File: src/rtl/latency_mem_arbiter_pkg.sv
// Shared definitions for the latency memory arbiter: FSM state encoding and
// statistics counter width.
package latency_mem_arbiter_pkg;

    typedef enum logic [1:0] {
        IDLE   = 2'd0,
        WAIT   = 2'd1,
        ACCESS = 2'd2,
        RESP   = 2'd3
    } state_e;

    localparam int unsigned STAT_W = 16;

endpackage

File: src/rtl/latency_mem_arbiter_rr_arbiter.sv
// Combinational round-robin picker: first set request at or above ptr_i,
// wrapping to the lowest set request below it.
module rr_arbiter #(
    parameter int unsigned NUM_CH = 2,
    parameter int unsigned CH_W   = $clog2(NUM_CH)
) (
    input  logic [NUM_CH-1:0] req_i,
    input  logic [CH_W-1:0]   ptr_i,
    output logic [CH_W-1:0]   grant_o,
    output logic              any_req_o
);

    always_comb begin
        grant_o   = '0;
        any_req_o = 1'b0;
        // Upper pass covers ptr..NUM_CH-1; lower pass supplies the wrap.
        for (int unsigned c = 0; c < NUM_CH; c++) begin
            if (!any_req_o && req_i[c] && (CH_W'(c) >= ptr_i)) begin
                any_req_o = 1'b1;
                grant_o   = CH_W'(c);
            end
        end
        for (int unsigned c = 0; c < NUM_CH; c++) begin
            if (!any_req_o && req_i[c]) begin
                any_req_o = 1'b1;
                grant_o   = CH_W'(c);
            end
        end
    end

endmodule

File: src/rtl/latency_mem_arbiter.sv
// Round-robin arbiter of NUM_CH cache channels onto one single-port RAM with a
// fixed LATENCY wait before each access. Optional LATENCY_MEM_ARBITER_STATS_EN.
module latency_mem_arbiter
    import latency_mem_arbiter_pkg::*;
#(
    parameter int unsigned NUM_CH  = 2,
    parameter int unsigned ADDR_W  = 32,
    parameter int unsigned DATA_W  = 32,
    parameter int unsigned LATENCY = 4
) (
    input  logic                     clk,
    input  logic                     rst,
    input  logic [NUM_CH-1:0]        ch_req_valid,
    input  logic [NUM_CH-1:0]        ch_req_wen,
    input  logic [NUM_CH*ADDR_W-1:0] ch_req_addr,
    input  logic [NUM_CH*DATA_W-1:0] ch_req_data,
    output logic [NUM_CH-1:0]        ch_res_valid,
    output logic [DATA_W-1:0]        ch_res_data,
    output logic                     mem_en,
    output logic                     mem_we,
    output logic [ADDR_W-1:0]        mem_addr,
    output logic [DATA_W-1:0]        mem_wdata,
    input  logic [DATA_W-1:0]        mem_rdata,
    output logic                     busy
`ifdef LATENCY_MEM_ARBITER_STATS_EN
    ,
    output logic [NUM_CH*STAT_W-1:0] stat_done_cnt
`endif
);

    localparam int unsigned CH_W  = $clog2(NUM_CH);
    localparam int unsigned CNT_W = (LATENCY > 1) ? $clog2(LATENCY) : 1;

    state_e             state_q, state_d;
    logic [CNT_W-1:0]   cnt_q,   cnt_d;
    logic [CH_W-1:0]    grant_q, grant_d;
    logic [CH_W-1:0]    rr_q,    rr_d;
    logic [ADDR_W-1:0]  addr_q,  addr_d;
    logic [DATA_W-1:0]  wdata_q, wdata_d;
    logic               wen_q,   wen_d;

    logic [CH_W-1:0]    arb_grant;
    logic               arb_any;

    rr_arbiter #(
        .NUM_CH (NUM_CH),
        .CH_W   (CH_W)
    ) u_rr_arbiter (
        .req_i     (ch_req_valid),
        .ptr_i     (rr_q),
        .grant_o   (arb_grant),
        .any_req_o (arb_any)
    );

    always_comb begin
        state_d = state_q;
        cnt_d   = cnt_q;
        grant_d = grant_q;
        rr_d    = rr_q;
        addr_d  = addr_q;
        wdata_d = wdata_q;
        wen_d   = wen_q;
        unique case (state_q)
            IDLE: begin
                if (arb_any) begin
                    grant_d = arb_grant;
                    for (int unsigned i = 0; i < NUM_CH; i++) begin
                        if (arb_grant == CH_W'(i)) begin
                            addr_d  = ch_req_addr[i*ADDR_W +: ADDR_W];
                            wdata_d = ch_req_data[i*DATA_W +: DATA_W];
                            wen_d   = ch_req_wen[i];
                        end
                    end
                    cnt_d   = CNT_W'(LATENCY - 1);
                    state_d = WAIT;
                end
            end
            WAIT: begin
                if (cnt_q == '0) begin
                    state_d = ACCESS;
                end else begin
                    cnt_d = cnt_q - CNT_W'(1);
                end
            end
            ACCESS: state_d = RESP;
            RESP: begin
                rr_d    = (grant_q == CH_W'(NUM_CH - 1)) ? '0 : grant_q + CH_W'(1);
                state_d = IDLE;
            end
            default: state_d = IDLE;
        endcase
    end

    always_ff @(posedge clk or negedge rst) begin
        if (!rst) begin
            state_q <= IDLE;
            cnt_q   <= '0;
            grant_q <= '0;
            rr_q    <= '0;
            addr_q  <= '0;
            wdata_q <= '0;
            wen_q   <= 1'b0;
        end else begin
            state_q <= state_d;
            cnt_q   <= cnt_d;
            grant_q <= grant_d;
            rr_q    <= rr_d;
            addr_q  <= addr_d;
            wdata_q <= wdata_d;
            wen_q   <= wen_d;
        end
    end

    // Outputs decode registered state only; mem_rdata is the sole input path.
    assign busy         = (state_q != IDLE);
    assign mem_en       = (state_q == ACCESS);
    assign mem_we       = mem_en && wen_q;
    assign mem_addr     = mem_en ? addr_q  : '0;
    assign mem_wdata    = mem_en ? wdata_q : '0;
    assign ch_res_valid = (state_q == RESP) ? (NUM_CH'(1) << grant_q) : '0;
    assign ch_res_data  = ((state_q == RESP) && !wen_q) ? mem_rdata : '0;

`ifdef LATENCY_MEM_ARBITER_STATS_EN
    logic [STAT_W-1:0] stat_q [NUM_CH];

    always_ff @(posedge clk or negedge rst) begin
        if (!rst) begin
            for (int unsigned i = 0; i < NUM_CH; i++) begin
                stat_q[i] <= '0;
            end
        end else begin
            for (int unsigned i = 0; i < NUM_CH; i++) begin
                if ((state_q == RESP) && (grant_q == CH_W'(i)) && (stat_q[i] != '1)) begin
                    stat_q[i] <= stat_q[i] + STAT_W'(1);
                end
            end
        end
    end

    for (genvar g = 0; g < NUM_CH; g++) begin : g_stat
        assign stat_done_cnt[g*STAT_W +: STAT_W] = stat_q[g];
    end
`endif

endmodule

File: config.mk
export PLATFORM = asap7
export DESIGN_NAME = latency_mem_arbiter
export DESIGN_NICKNAME = d
export VERILOG_FILES = /design/src/rtl/latency_mem_arbiter_pkg.sv /design/src/rtl/latency_mem_arbiter_rr_arbiter.sv /design/src/rtl/latency_mem_arbiter.sv
export SDC_FILE = /design/constraint.sdc
export NUM_CORES = 1
export LEC_CHECK = 0
export BUFFER_PORTS_ARGS = -buffer_cell BUFx2_ASAP7_75t_R
export CAP_MARGIN = 30
export CORE_MARGIN = 0.75
export CORE_UTILIZATION = 53
export CORNER = TC
export DETAILED_ROUTE_END_ITERATION = 8
export HOLD_SLACK_MARGIN = 15.0
export PLACE_DENSITY = 0.9
export RECOVER_POWER = 50
export SETUP_SLACK_MARGIN = 40.0
export SKIP_LAST_GASP = 1
export SYNTH_ARGS = -nofsm -noshare
export SYNTH_HDL_FRONTEND = slang
export SYNTH_SLANG_ARGS = --single-unit
File: constraint.sdc
# times in ps, capacitances in fF
create_clock -name clk -period 492 [get_ports clk]
set_input_delay 98.4 -clock clk [delete_from_list [all_inputs] [get_ports clk]]
set_output_delay 98.4 -clock clk [all_outputs]
set_load 2 [all_outputs]
==> out/summary.log, run 1 <==
[die] num ports 267
[timing] transition time at the pin with the least slew margin 297 ps
[die] starting density of the core 53.9%
[worst_setup_path] critical path data required time 394 ps
[timing] clock skew after layout 3.82 ps
[drt] post-detailed-route wirelength per cell 1.96 µm
[yosys] post-synthesis share of cell area spent on full adders, half adders and majority gates 0%
[power_and_ir_drop] Pwr Density 10,200 mW/mm²
[die] Core ar. 136 µm²
[timing] fmax 2.30 GHz
[clocking] Clock Root Buffer BUFx4_ASAP7_75t_R
[power_and_ir_drop] clock power share 13.0%
[final_layout] Final Non-Filler Cells 911
[yosys] cell types with the largest area share after synthesis DFFASRHQNx1_ASAP7_75t_R 37%, AOI22x1_ASAP7_75t_R 13%, OAI21x1_ASAP7_75t_R 10%
[clocking] total CTS buffers 9
[drt] number of iterations in the first detailed-routing pass 4
[clocking] clock transition at the registers of the reported paths 24 ps
[clocking] clock network latency to the later pin of the worst-skew pair 61 ps
[yosys] share of Yosys cell area claimed by the top area cell type 36.7%
[power_and_ir_drop] sw frac 40.7%
[final_layout] fill cell instance count of the final layout 681
[place] DP HPWL 1.35 mm
[worst_setup_path] Max stage delay on crit path 99 ps
[yosys] Async S/R FF share, synth 100%
[die] die height 13.3 µm
[worst_setup_path] critical path capture point type output pin
[yosys] XOR/XNOR share of the synthesized area 0%
[power_and_ir_drop] total internal power 579 µW
[worst_setup_path] signal arrival time at the worst endpoint 337 ps
[drt] remaining routing DRC violations 0
[timing] final-layout setup total negative slack 0 ps
[yosys] Most used DFF post-synth DFFASRHQNx1_ASAP7_75t_R
[die] Die ar. 176 µm²
[power_and_ir_drop] Reg power frac 41.0%
[yosys] combinational family with the most area after synthesis compound AO/OA/AOI/OAI gates
[yosys] Cell Area, Synth 73.3 µm²
[yosys] simple-gate area share of the yosys netlist 21.4%
[worst_setup_path] slowest stage cell, crit path DFFASRHQNx1_ASAP7_75t_R
[final_layout] area of all placed cells without fillers 95.8 µm²
[timing] RSZ-0062 raised after global routing no
[place] number of placed instances with taps included 894
[yosys] Post-Syn Instances 522
[clocking] deepest level of the CTS H-tree 3
[drt] number of antenna-violating nets in the routed design 0
[worst_setup_path] worst path buffer plus inverter count 2
[place] global placement routability congestion 0.567
[timing] min Tclk post-route 435 ps
[yosys] flop and latch count out of synthesis 71
[timing] Slew Viols, Final 0
[power_and_ir_drop] reported leakage power 0.0738 µW
[clocking] CTS tree done
[power_and_ir_drop] switching power total 398 µW
[grt] maximum number of pins on one net before global-route repair 99
[clocking] CTS sink cnt 71
[power_and_ir_drop] proportion of power drawn by combinational gates 46.0%
[timing] remaining max-slew budget at the tightest pin 7.21%
[drt] number of vias in the routed layout 6,343
[clocking] hold_buf cts 0
[worst_hold_path] class of the tightest hold or removal check input port to flop
[timing] final worst-path cycle share 88.4%
[final_layout] Area growth, synth to finish 30.8%
[yosys] portion of the post-synthesis area used by sequential elements 36.7%
[outcome] result of the run finished clean
[grt] overflow left after global routing 0
[timing] final number of hold-violating endpoints 0
[final_layout] antenna cells 0
[timing] final-report setup violation count 0
[yosys] count of yosys warnings during synthesis 1
[final_layout] number of nets in the layout 986
[place] number of port buffers 266
[worst_setup_path] Worst Setup Path Type flop to output pin
[drt] Detailed Route WL 1.78 mm
[worst_setup_path] largest fanout of any net on the critical path 31
[yosys] Avg Inst Size Synth 0.140 µm²
[final_layout] proportion of layout cells with a drive suffix above 1 45.0%
[die] standard-cell rows 43
[yosys] synth unique cells 22
[worst_setup_path] worst path cell trace NAND2x2 > BUFx6f > NOR2x1 > BUFx2
[yosys] Synth top cells by count 71 x DFFASRHQNx1_ASAP7_75t_R, 67 x NAND2x1_ASAP7_75t_R, 67 x NOR2x1_ASAP7_75t_R, 67 x OA21x2_ASAP7_75t_R
[die] die boundary width 13.3 µm
[grt] global routing usage summed across all routing layers 12.3%
[grt] wire length of the first global-routing pass 2.87 mm
[job] total of max-cap violations 0
[yosys] cell with the most instances after synthesis DFFASRHQNx1_ASAP7_75t_R
[timing] worst hold slack across all endpoints 51.4 ps
[drt] detail-routed via count per cell 6.96
[yosys] library cell occupying the most area in the post-synthesis netlist DFFASRHQNx1_ASAP7_75t_R
[clocking] number of buffers on the longest clock path 2
[worst_setup_path] kind of cell adding the most delay to the critical path flip-flops
[power_and_ir_drop] maximum ir drop on the vdd rail 3.20 mV
[yosys] post-synthesis compound-gate area fraction 33.4%
[place] Placed Instance Area 93.8 µm²
[drt] Initial DRC Count 146
[grt] via count of the first global-routing pass 6,063
[worst_setup_path] critical path launch point type flop
-- worst reg2reg max path, stage delays in order, from the launching register on --
cell	delay, ps
DFFASRHQNx1_ASAP7_75t_R	99
OA211x2_ASAP7_75t_R	120
BUFx3_ASAP7_75t_R	90
OA21x2_ASAP7_75t_R	32
AOI22x1_ASAP7_75t_R	16
-- kinds of logic after synthesis --
kind of cell / count (synthesis)
compound gates: 202
other cells: 1
simple gates: 178
flops: 71
buf+inv: 70
-- power by group through the flow --
stage	clock network [µW]	registers (µW)	logic [µW]
after detailed placement	0	404	446
final	127	401	450
after CTS	128	400	447
after global placement	0	403	437
after floorplan	0	378	407
after global routing	135	405	471
-- worst paths after layout --
kind	startpoint	to	slack, ps	cells past startpoint
max in group asynchronous	rst	wdata_q[1]$_DFFE_PN0P_	265	2
worst max register to register	state_q[0]$_DFFE_PN0P_	wdata_q[16]$_DFFE_PN0P_	113	4
worst min-delay path	ch_req_data[21]	wdata_q[21]$_DFFE_PN0P_	51	3
worst max-delay path	state_q[0]$_DFFE_PN0P_	mem_wdata[9]	57	4
worst min register to register	wdata_q[5]$_DFFE_PN0P_	wdata_q[5]$_DFFE_PN0P_	58	1
min in group asynchronous	rst	addr_q[25]$_DFFE_PN0P_	63	1
-- sequential cells by signal, summed over array words and instances (netlist names) --
name / flops
addr_q: 32
wdata_q: 32
cnt_q: 2
state_q: 2
grant_q: 1
rr_q: 1
wen_q: 1
-- cells in the final DEF (no fill, tap or decap) --
cell type                  n
NOR2x1_ASAP7_75t_R        67
TIEHIx1_ASAP7_75t_R       71
NAND2x2_ASAP7_75t_R        2
OA211x2_ASAP7_75t_R        1
AND4x1_ASAP7_75t_R         1
BUFx6f_ASAP7_75t_R         6
OR3x1_ASAP7_75t_R          4
AND3x1_ASAP7_75t_R        34
DFFASRHQNx1_ASAP7_75t_R   71
BUFx3_ASAP7_75t_R          4
OA31x2_ASAP7_75t_R         1
OR2x2_ASAP7_75t_R          2
BUFx10_ASAP7_75t_R         3
AOI22x1_ASAP7_75t_R       65
BUFx4_ASAP7_75t_R          9
OA21x2_ASAP7_75t_R        67
BUFx8_ASAP7_75t_R          1
NAND2x1_ASAP7_75t_R       66
AND2x2_ASAP7_75t_R         2
AO21x1_ASAP7_75t_R         2
BUFx2_ASAP7_75t_R        270
AO21x2_ASAP7_75t_R         1
OAI21x1_ASAP7_75t_R       65
INVx1_ASAP7_75t_R          8
INVx3_ASAP7_75t_R          2
-- cell type report --
class	instances	area, µm²	area share [%]
Clock buffer	15	1.85	1.93
Clock inverter	1	0.0729	0.0761
Inverter	9	0.423	0.441
Multi-Input combinational cell	380	40.2	42.0
Sequential cell	71	26.9	28.1
Tap cell	86	2.51	2.62
Tie cell	71	3.11	3.24
Timing Repair Buffer	278	20.8	21.7
-- routing by layer --
| metal | GRT usage (%) | vias up | routed length [µm] |
|---|---|---|---|
| M7 | 0 | - | 0 |
| M6 | 0 | 0 | 0 |
| M5 | 5.60 | 0 | 132 |
| M4 | 4.18 | 173 | 214 |
| M3 | 22.9 | 536 | 830 |
| M2 | 28.1 | 3302 | 605 |
| M1 | - | 2332 | - |
-- timing repair --
item                                    in CTS  in global routing
setup buffers                                0                  1
gates resized for setup                      1                  0
endpoints found under the setup margin      19                  4
cloned                                       0                  0
hold endpoints to repair                     0                  0
-- stage by stage --
stage               utilization [%]  total power, µW  setup WS (ps)
finish                         70.5              978           56.8
global route                   70.5             1010           51.2
CTS                            70.4              975           57.2
detailed placement             69.0              850            105
global placement               69.0              840            116
floorplan                         -              785            195
Note: power is estimated with default switching activity, not from simulation.
==> inputs of run 2 (changes only) <==
CORE_UTILIZATION = 39   (was 53)
PLACE_DENSITY = 0.72   (was 0.9)
SYNTH_HIERARCHICAL = 1   (was default)
SYNTH_MINIMUM_KEEP_SIZE = 0   (was default)
==> out/summary.log, run 2 <==
[die] die height 14.5 µm
[clocking] hold_buf cts 0
[timing] transition time at the pin with the least slew margin 385 ps
[worst_setup_path] startpoint of the worst-slack reg-to-reg timing path state_q[1]$_DFFE_PN0P_
[final_layout] proportion of layout cells with a drive suffix above 1 44.2%
[yosys] Avg Inst Size Synth 0.131 µm²
[place] DP HPWL 1.22 mm
[yosys] Post-Syn Instances 506
[timing] final-report setup violation count 0
[job] total of max-cap violations 0
[grt] overflow left after global routing 0
[worst_hold_path] class of the tightest hold or removal check input port to async pin
[die] num ports 267
[worst_setup_path] signal arrival time at the worst endpoint 323 ps
[yosys] Most used DFF post-synth DFFASRHQNx1_ASAP7_75t_R
[die] Die ar. 211 µm²
[timing] Worst Slack Setup Final 70.7 ps
[clocking] number of buffers on the longest clock path 2
[final_layout] Reg area 26.9 µm²
[yosys] portion of the post-synthesis area used by sequential elements 40.6%
[worst_setup_path] cell depth of the worst flop-to-flop path 4
[clocking] CTS tree done
[final_layout] commonest non-fill, non-tap cells in the layout 270 x BUFx2_ASAP7_75t_R, 73 x INVx1_ASAP7_75t_R, 71 x DFFASRHQNx1_ASAP7_75t_R, 71 x TIEHIx1_ASAP7_75t_R, 69 x NAND2x1_ASAP7_75t_R
[timing] Slew Viols, Final 68
[worst_setup_path] Max stage delay on crit path 92 ps
[die] die boundary width 14.5 µm
[timing] RSZ-0062 raised after global routing no
[worst_setup_path] worst path cell trace NAND2x1 > BUFx3 > NOR2x1 > BUFx2
[final_layout] multi-input logic area 31.6 µm²
[worst_setup_path] critical path launch point type flop
[yosys] Cell Area, Synth 66.2 µm²
[worst_setup_path] Crit. Startpoint state_q[0]$_DFFE_PN0P_
[final_layout] antenna cells 0
[timing] final number of hold-violating endpoints 0
[clocking] total of cells resized after clock tree synthesis 0
[timing] clock skew after layout 3.68 ps
[timing] fmax 2.37 GHz
[worst_setup_path] Worst Setup Path Type flop to output pin
[yosys] count of yosys warnings during synthesis 33
[die] standard-cell rows 48
[final_layout] most frequent standard cell in the layout excluding fill and tap cells BUFx2_ASAP7_75t_R
[drt] Initial DRC Count 144
[clocking] total CTS buffers 9
[drt] number of antenna-violating nets in the routed design 0
[grt] global routing usage summed across all routing layers 9.14%
[timing] worst hold slack across all endpoints 55.6 ps
[yosys] share of Yosys cell area claimed by the top area cell type 40.6%
[final_layout] area of all placed cells without fillers 89.9 µm²
[worst_setup_path] critical path data required time 394 ps
[drt] number of vias in the routed layout 5,516
[place] Placed Instance Area 88.3 µm²
[clocking] Clock Root Buffer BUFx4_ASAP7_75t_R
[outcome] result of the run finished with violations
[place] Place WS 121 ps
[worst_setup_path] largest fanout of any net on the critical path 30
[final_layout] fill cell instance count of the final layout 985
[final_layout] end-of-flow core utilization 53.3%
[power_and_ir_drop] reported leakage power 0.0696 µW
[final_layout] number of nets in the layout 986
[worst_setup_path] critical register-to-register path endpoint addr_q[14]$_DFFE_PN0P_
[clocking] clock transition at the registers of the reported paths 23 ps
[timing] min Tclk post-route 421 ps
[worst_setup_path] register-to-register setup slack 78 ps
[grt] maximum number of pins on one net before global-route repair 69
[clocking] CTS sink cnt 71
[place] global placement routability congestion 0.546
[timing] final worst-path cycle share 85.6%
[worst_setup_path] slowest stage cell, crit path DFFASRHQNx1_ASAP7_75t_R
[clocking] clock network latency to the later pin of the worst-skew pair 63 ps
[grt] wire length of the first global-routing pass 2.49 mm
[outcome] violations in the final reports max-slew violations
[yosys] cell types with the largest area share after synthesis DFFASRHQNx1_ASAP7_75t_R 41%, AOI21x1_ASAP7_75t_R 12%, OA211x2_ASAP7_75t_R 11%
[drt] detail-routed via count per cell 5.99
[drt] remaining routing DRC violations 0
[yosys] synth unique cells 22
[yosys] library cell occupying the most area in the post-synthesis netlist DFFASRHQNx1_ASAP7_75t_R
[die] starting density of the core 39.3%
[timing] final-layout setup total negative slack 0 ps
[yosys] flop and latch count out of synthesis 71
[yosys] Synth top cells by count 73 x INVx1_ASAP7_75t_R, 71 x DFFASRHQNx1_ASAP7_75t_R, 68 x NAND2x1_ASAP7_75t_R, 68 x NOR2x1_ASAP7_75t_R, 67 x AOI21x1_ASAP7_75t_R
[timing] remaining max-slew budget at the tightest pin -20.4%
[grt] via count of the first global-routing pass 5,283
[worst_setup_path] worst setup path end mem_addr[21]
[drt] post-detailed-route wirelength per cell 1.72 µm
[drt] Detailed Route WL 1.59 mm
[drt] number of iterations in the first detailed-routing pass 4
[clocking] deepest level of the CTS H-tree 3
[yosys] cell with the most instances after synthesis INVx1_ASAP7_75t_R
[power_and_ir_drop] Pwr Density 10,000 mW/mm²
[final_layout] registers with the highest flip-flop counts addr_q (32), wdata_q (32)
[die] Core ar. 169 µm²
[power_and_ir_drop] maximum ir drop on the vdd rail 2.73 mV
[yosys] Async S/R FF share, synth 100%
[worst_setup_path] critical path capture point type output pin
[final_layout] Area growth, synth to finish 35.8%
[place] number of port buffers 266
-- run 2: cell types whose count changed in the layout (fill, tap and decap cells not counted), sizes merged, moves of 3 or more --
cell and delta:
OA211 +64, OAI21 -65, AOI21 +67, OA21 -65
AOI22 -65, BUF -3, INV +67
-- run 2: cell families (layout without fill, tap and decap cells) --
logic type	count (synthesis)	count (layout)	share of synthesized area (%)
simple gates	178	178	23.8
other cells	1	71	0.0661
compound gates	138	138	24.1
flops	71	71	40.6
buf+inv	118	367	11.4
-- run 2: layout make-up --
cell class	count	share of cell area (%)
multi-input cells	316	35.1
clock buffers	12	1.56
tie cells	71	3.45
repair buffers	278	22.9
inverters	73	3.55
clock inverters	4	0.357
well taps	96	3.11
flip-flops and latches	71	29.9
-- run 2: worst min path at each step --
stage | cells past startpoint | slack (ps) | to | start
finish | 1 | 56 | wdata_q[8]$_DFFE_PN0P_ | rst
global route | 1 | 55 | wdata_q[8]$_DFFE_PN0P_ | rst
CTS | 1 | 57 | wdata_q[7]$_DFFE_PN0P_ | rst
detailed placement | 1 | 60 | wdata_q[10]$_DFFE_PN0P_ | wdata_q[10]$_DFFE_PN0P_
global placement | 1 | 59 | wdata_q[10]$_DFFE_PN0P_ | wdata_q[10]$_DFFE_PN0P_
floorplan | 1 | 58 | addr_q[0]$_DFFE_PN0P_ | addr_q[0]$_DFFE_PN0P_
-- run 2: layer usage --
layer  wire [µm]  vias to the layer above  track usage [%]  part of all wire [%]
M1             -                     2200                -                     -
M2           564                     2743             20.1                    36
M3           693                      391             16.1                    44
M4           171                      182             3.81                    11
M5           158                        0             5.53                   9.9
M6             0                        0                0                     0
M7             0                        -                0                     0
-- run 2: through the flow --
step | power [µW] | std cells
2_1_floorplan | 718 | 576
3_3_place_gp | 786 | 903
3_5_place_dp | 790 | 903
4_1_cts | 904 | 919
5_1_grt | 939 | 921
6_report | 901 | 921
-- run 2: timing repair --
action | CTS | global route
setup buffers | 0 | 2
hold endpoints to repair | 0 | 0
endpoints found under the setup margin | 0 | 25
-- run 2: report_power, final --
group / internal [µW] / switching, µW
Combinational: 177 / 206
Sequential: 306 / 96.0
Clock: 55.3 / 61.3
-- run 2: worst max-delay path, delay by kind of cell (launching register included) --
| family | cells | cell delay (ps) |
|---|---|---|
| AND/OR/NAND/NOR | 2 | 58 |
| buffers and inverters | 2 | 88 |
| flip-flops | 1 | 92 |
==> inputs of run 3 (changes only) <==
ABC_AREA = 1   (was default)
PLACE_DENSITY = 0.7   (was 0.72)
==> out/summary.log, run 3 <==
[final_layout] proportion of layout cells with a drive suffix above 1 31.7%
[worst_hold_path] end point of the most critical hold path addr_q[18]$_DFFE_PN0P_
[power_and_ir_drop] maximum ir drop on the vdd rail 4.26 mV
[worst_setup_path] Worst Setup Path Type flop to output pin
[power_and_ir_drop] sw frac 46.7%
[yosys] cell types with the largest area share after synthesis DFFASRHQNx1_ASAP7_75t_R 34%, OAI21x1_ASAP7_75t_R 29%, NAND2x1_ASAP7_75t_R 7.7%
[timing] final number of hold-violating endpoints 0
[grt] wire length of the first global-routing pass 2.88 mm
[timing] clock skew after layout 3.52 ps
[power_and_ir_drop] Pwr Density 11,400 mW/mm²
[power_and_ir_drop] switching power total 544 µW
[final_layout] fill cell instance count of the final layout 1,174
[timing] min Tclk post-route 438 ps
[worst_setup_path] kind of cell adding the most delay to the critical path buffers and inverters
[timing] final-layout setup total negative slack 0 ps
[timing] final worst-path cycle share 89.1%
[die] Die ar. 247 µm²
[power_and_ir_drop] reported leakage power 0.0716 µW
[yosys] Avg Inst Size Synth 0.120 µm²
[final_layout] antenna cells 0
[yosys] XOR/XNOR share of the synthesized area 0%
[clocking] clock network latency to the later pin of the worst-skew pair 62 ps
[yosys] portion of the post-synthesis area used by sequential elements 34.2%
[grt] maximum number of pins on one net before global-route repair 69
[worst_setup_path] Max stage delay on crit path 93 ps
[job] total of max-cap violations 0
[worst_setup_path] critical path data required time 394 ps
[yosys] post-synthesis compound-gate area fraction 30.2%
[yosys] combinational family with the most area after synthesis compound AO/OA/AOI/OAI gates
[place] number of port buffers 266
[drt] remaining routing DRC violations 0
[die] starting density of the core 39.5%
[drt] detail-routed via count per cell 6.07
[yosys] Async S/R FF share, synth 100%
[worst_setup_path] critical path capture point type output pin
[power_and_ir_drop] total internal power 620 µW
[power_and_ir_drop] clock power share 11.2%
[clocking] CTS sink cnt 71
[yosys] Post-Syn Instances 654
[timing] fmax 2.28 GHz
[drt] number of vias in the routed layout 6,436
[worst_setup_path] cell depth of the worst flop-to-flop path 5
[outcome] result of the run finished clean
[yosys] cell with the most instances after synthesis OAI21x1_ASAP7_75t_R
[timing] transition time at the pin with the least slew margin 291 ps
[drt] number of iterations in the first detailed-routing pass 4
[timing] final-report setup violation count 0
[worst_setup_path] worst path cell trace INVx4 > BUFx6f > AND3x1 > BUFx2
[drt] Initial DRC Count 146
[worst_setup_path] register-to-register setup slack 59 ps
[worst_setup_path] startpoint of the worst-slack reg-to-reg timing path state_q[0]$_DFFE_PN0P_
[final_layout] Area growth, synth to finish 29.5%
[die] standard-cell rows 52
[yosys] share of Yosys cell area claimed by the top area cell type 34.2%
[grt] via count of the first global-routing pass 6,191
[clocking] clock transition at the registers of the reported paths 23 ps
[drt] wire length on M4 199 µm
[yosys] Most used DFF post-synth DFFASRHQNx1_ASAP7_75t_R
[worst_setup_path] worst path buffer plus inverter count 3
[place] DP HPWL 1.37 mm
[worst_setup_path] logic depth of the worst path, buffers included 4
[clocking] CTS tree done
[clocking] hold_buf cts 0
[final_layout] registers with the highest flip-flop counts addr_q (32), wdata_q (32)
[yosys] library cell occupying the most area in the post-synthesis netlist DFFASRHQNx1_ASAP7_75t_R
[grt] global routing usage summed across all routing layers 9.04%
[clocking] Clock Root Buffer BUFx4_ASAP7_75t_R
[clocking] number of buffers on the longest clock path 2
[timing] remaining max-slew budget at the tightest pin 9.11%
[place] global placement routability congestion 0.541
[yosys] Cell Area, Synth 78.7 µm²
[drt] number of antenna-violating nets in the routed design 0
[place] Place WS 125 ps
[yosys] synth unique cells 20
[clocking] deepest level of the CTS H-tree 3
[grt] overflow left after global routing 0
[final_layout] most frequent standard cell in the layout excluding fill and tap cells BUFx2_ASAP7_75t_R
[worst_hold_path] Worst Hold Path Cells 3
[yosys] Synth top cells by count 199 x OAI21x1_ASAP7_75t_R, 136 x INVx1_ASAP7_75t_R, 71 x DFFASRHQNx1_ASAP7_75t_R
[worst_hold_path] Hold Crit Start ch_req_addr[18]
[worst_setup_path] signal arrival time at the worst endpoint 340 ps
[worst_setup_path] critical path launch point type flop
[power_and_ir_drop] proportion of power drawn by combinational gates 59.7%
[final_layout] number of nets in the layout 1,118
[timing] Worst Slack Setup Final 53.5 ps
[power_and_ir_drop] Reg power frac 29.1%
[worst_setup_path] largest fanout of any net on the critical path 42
[drt] length of routed wiring on M2 679 µm
[timing] Slew Viols, Final 0
[die] num ports 267
[drt] post-detailed-route wirelength per cell 1.73 µm
[die] Core ar. 199 µm²
[worst_setup_path] slowest stage cell, crit path DFFASRHQNx1_ASAP7_75t_R
[die] die boundary width 15.7 µm
[yosys] count of yosys warnings during synthesis 33
[worst_setup_path] critical register-to-register path endpoint wdata_q[6]$_DFFE_PN0P_
[worst_hold_path] class of the tightest hold or removal check input port to flop
[drt] Detailed Route WL 1.84 mm
[yosys] post-synthesis share of cell area spent on full adders, half adders and majority gates 0%
[yosys] simple-gate area share of the yosys netlist 20.6%
[die] die height 15.7 µm
[final_layout] commonest non-fill, non-tap cells in the layout 269 x BUFx2_ASAP7_75t_R, 199 x OAI21x1_ASAP7_75t_R, 136 x INVx1_ASAP7_75t_R
[yosys] flop and latch count out of synthesis 71
[clocking] total CTS buffers 9
[timing] RSZ-0062 raised after global routing no
[drt] M3 routed wirelength 805 µm
-- run 3: changes by cell type after synthesis, sizes merged, moves of 3 or more --
cell	delta
OAI21	+199
BUF	+15
AO21	-3
AND4	+31
AOI21	-63
OA211	-65
NOR2	-63
AND3	+33
OR3	-3
INV	+67
-- run 3: kinds of logic (layout without fill, tap and decap cells) --
kind of cell | Yosys count | after routing
buffers and inverters | 200 | 433
DFF | 71 | 71
and+or+nand+nor | 178 | 178
AOI/OAI and AO/OA | 204 | 204
other | 1 | 71
-- run 3: power groups by stage --
| stage | clock [µW] | combinational, µW | sequential (µW) |
|---|---|---|---|
| final | 131 | 695 | 338 |
| after global placement | 0 | 694 | 342 |
| after CTS | 134 | 699 | 338 |
| after floorplan | 0 | 605 | 332 |
| after global routing | 139 | 736 | 342 |
| after detailed placement | 0 | 699 | 343 |
-- run 3: final cells by class --
type	instances	area, µm²	area share [%]
Sequential cell	71	26.9	26.4
Tap cell	104	3.03	2.97
Multi-Input combinational cell	382	40.0	39.2
Clock inverter	1	0.0729	0.0715
Clock buffer	15	1.92	1.89
Timing Repair Buffer	277	20.7	20.3
Inverter	140	6.23	6.10
Tie cell	71	3.11	3.05
-- run 3: worst max path at each step --
stage,end,slack (ps),from
after floorplan,mem_addr[10],187,state_q[1]$_DFFE_PN0P_
after global placement,mem_wdata[5],128,state_q[1]$_DFFE_PN0P_
after detailed placement,mem_wdata[5],125,state_q[1]$_DFFE_PN0P_
after CTS,mem_wdata[5],52,state_q[1]$_DFFE_PN0P_
after global routing,wdata_q[5]$_DFFE_PN0P_,38,state_q[0]$_DFFE_PN0P_
final,mem_wdata[10],54,state_q[1]$_DFFE_PN0P_
-- run 3: worst register-to-register path, stage delays in order, from the launching register on --
cell	delay [ps]
DFFASRHQNx1_ASAP7_75t_R	66
BUFx2_ASAP7_75t_R	95
NAND2x2_ASAP7_75t_R	48
BUFx3_ASAP7_75t_R	108
OAI21x1_ASAP7_75t_R	82
OAI21x1_ASAP7_75t_R	14
-- run 3: repair_timing --
| item | CTS | global route |
|---|---|---|
| endpoints found under the setup margin | 0 | 18 |
| resized for setup | 0 | 1 |
| setup buffers | 0 | 0 |
-- run 3: metrics by stage --
stage | hold WS (ps) | instances | power [µW] | utilization, % | instance area, µm²
floorplan | 56.6 | 724 | 936 | - | 81.8
global placement | 58.8 | 1045 | 1040 | 50.2 | 100
detailed placement | 59.0 | 1045 | 1040 | 50.2 | 100
CTS | 51.0 | 1061 | 1170 | 51.2 | 102
global route | 48.9 | 1061 | 1220 | 51.1 | 102
finish | 54.5 | 1061 | 1160 | 51.1 | 102
-- run 3: layer usage --
| metal | global-route usage [%] | part of all wire, % | vias up |
|---|---|---|---|
| M7 | 0 | 0 | - |
| M6 | 0 | 0 | 0 |
| M5 | 3.87 | 8.2 | 0 |
| M4 | 4.65 | 11 | 170 |
| M3 | 16.3 | 44 | 391 |
| M2 | 19.9 | 37 | 3252 |
| M1 | - | - | 2623 |
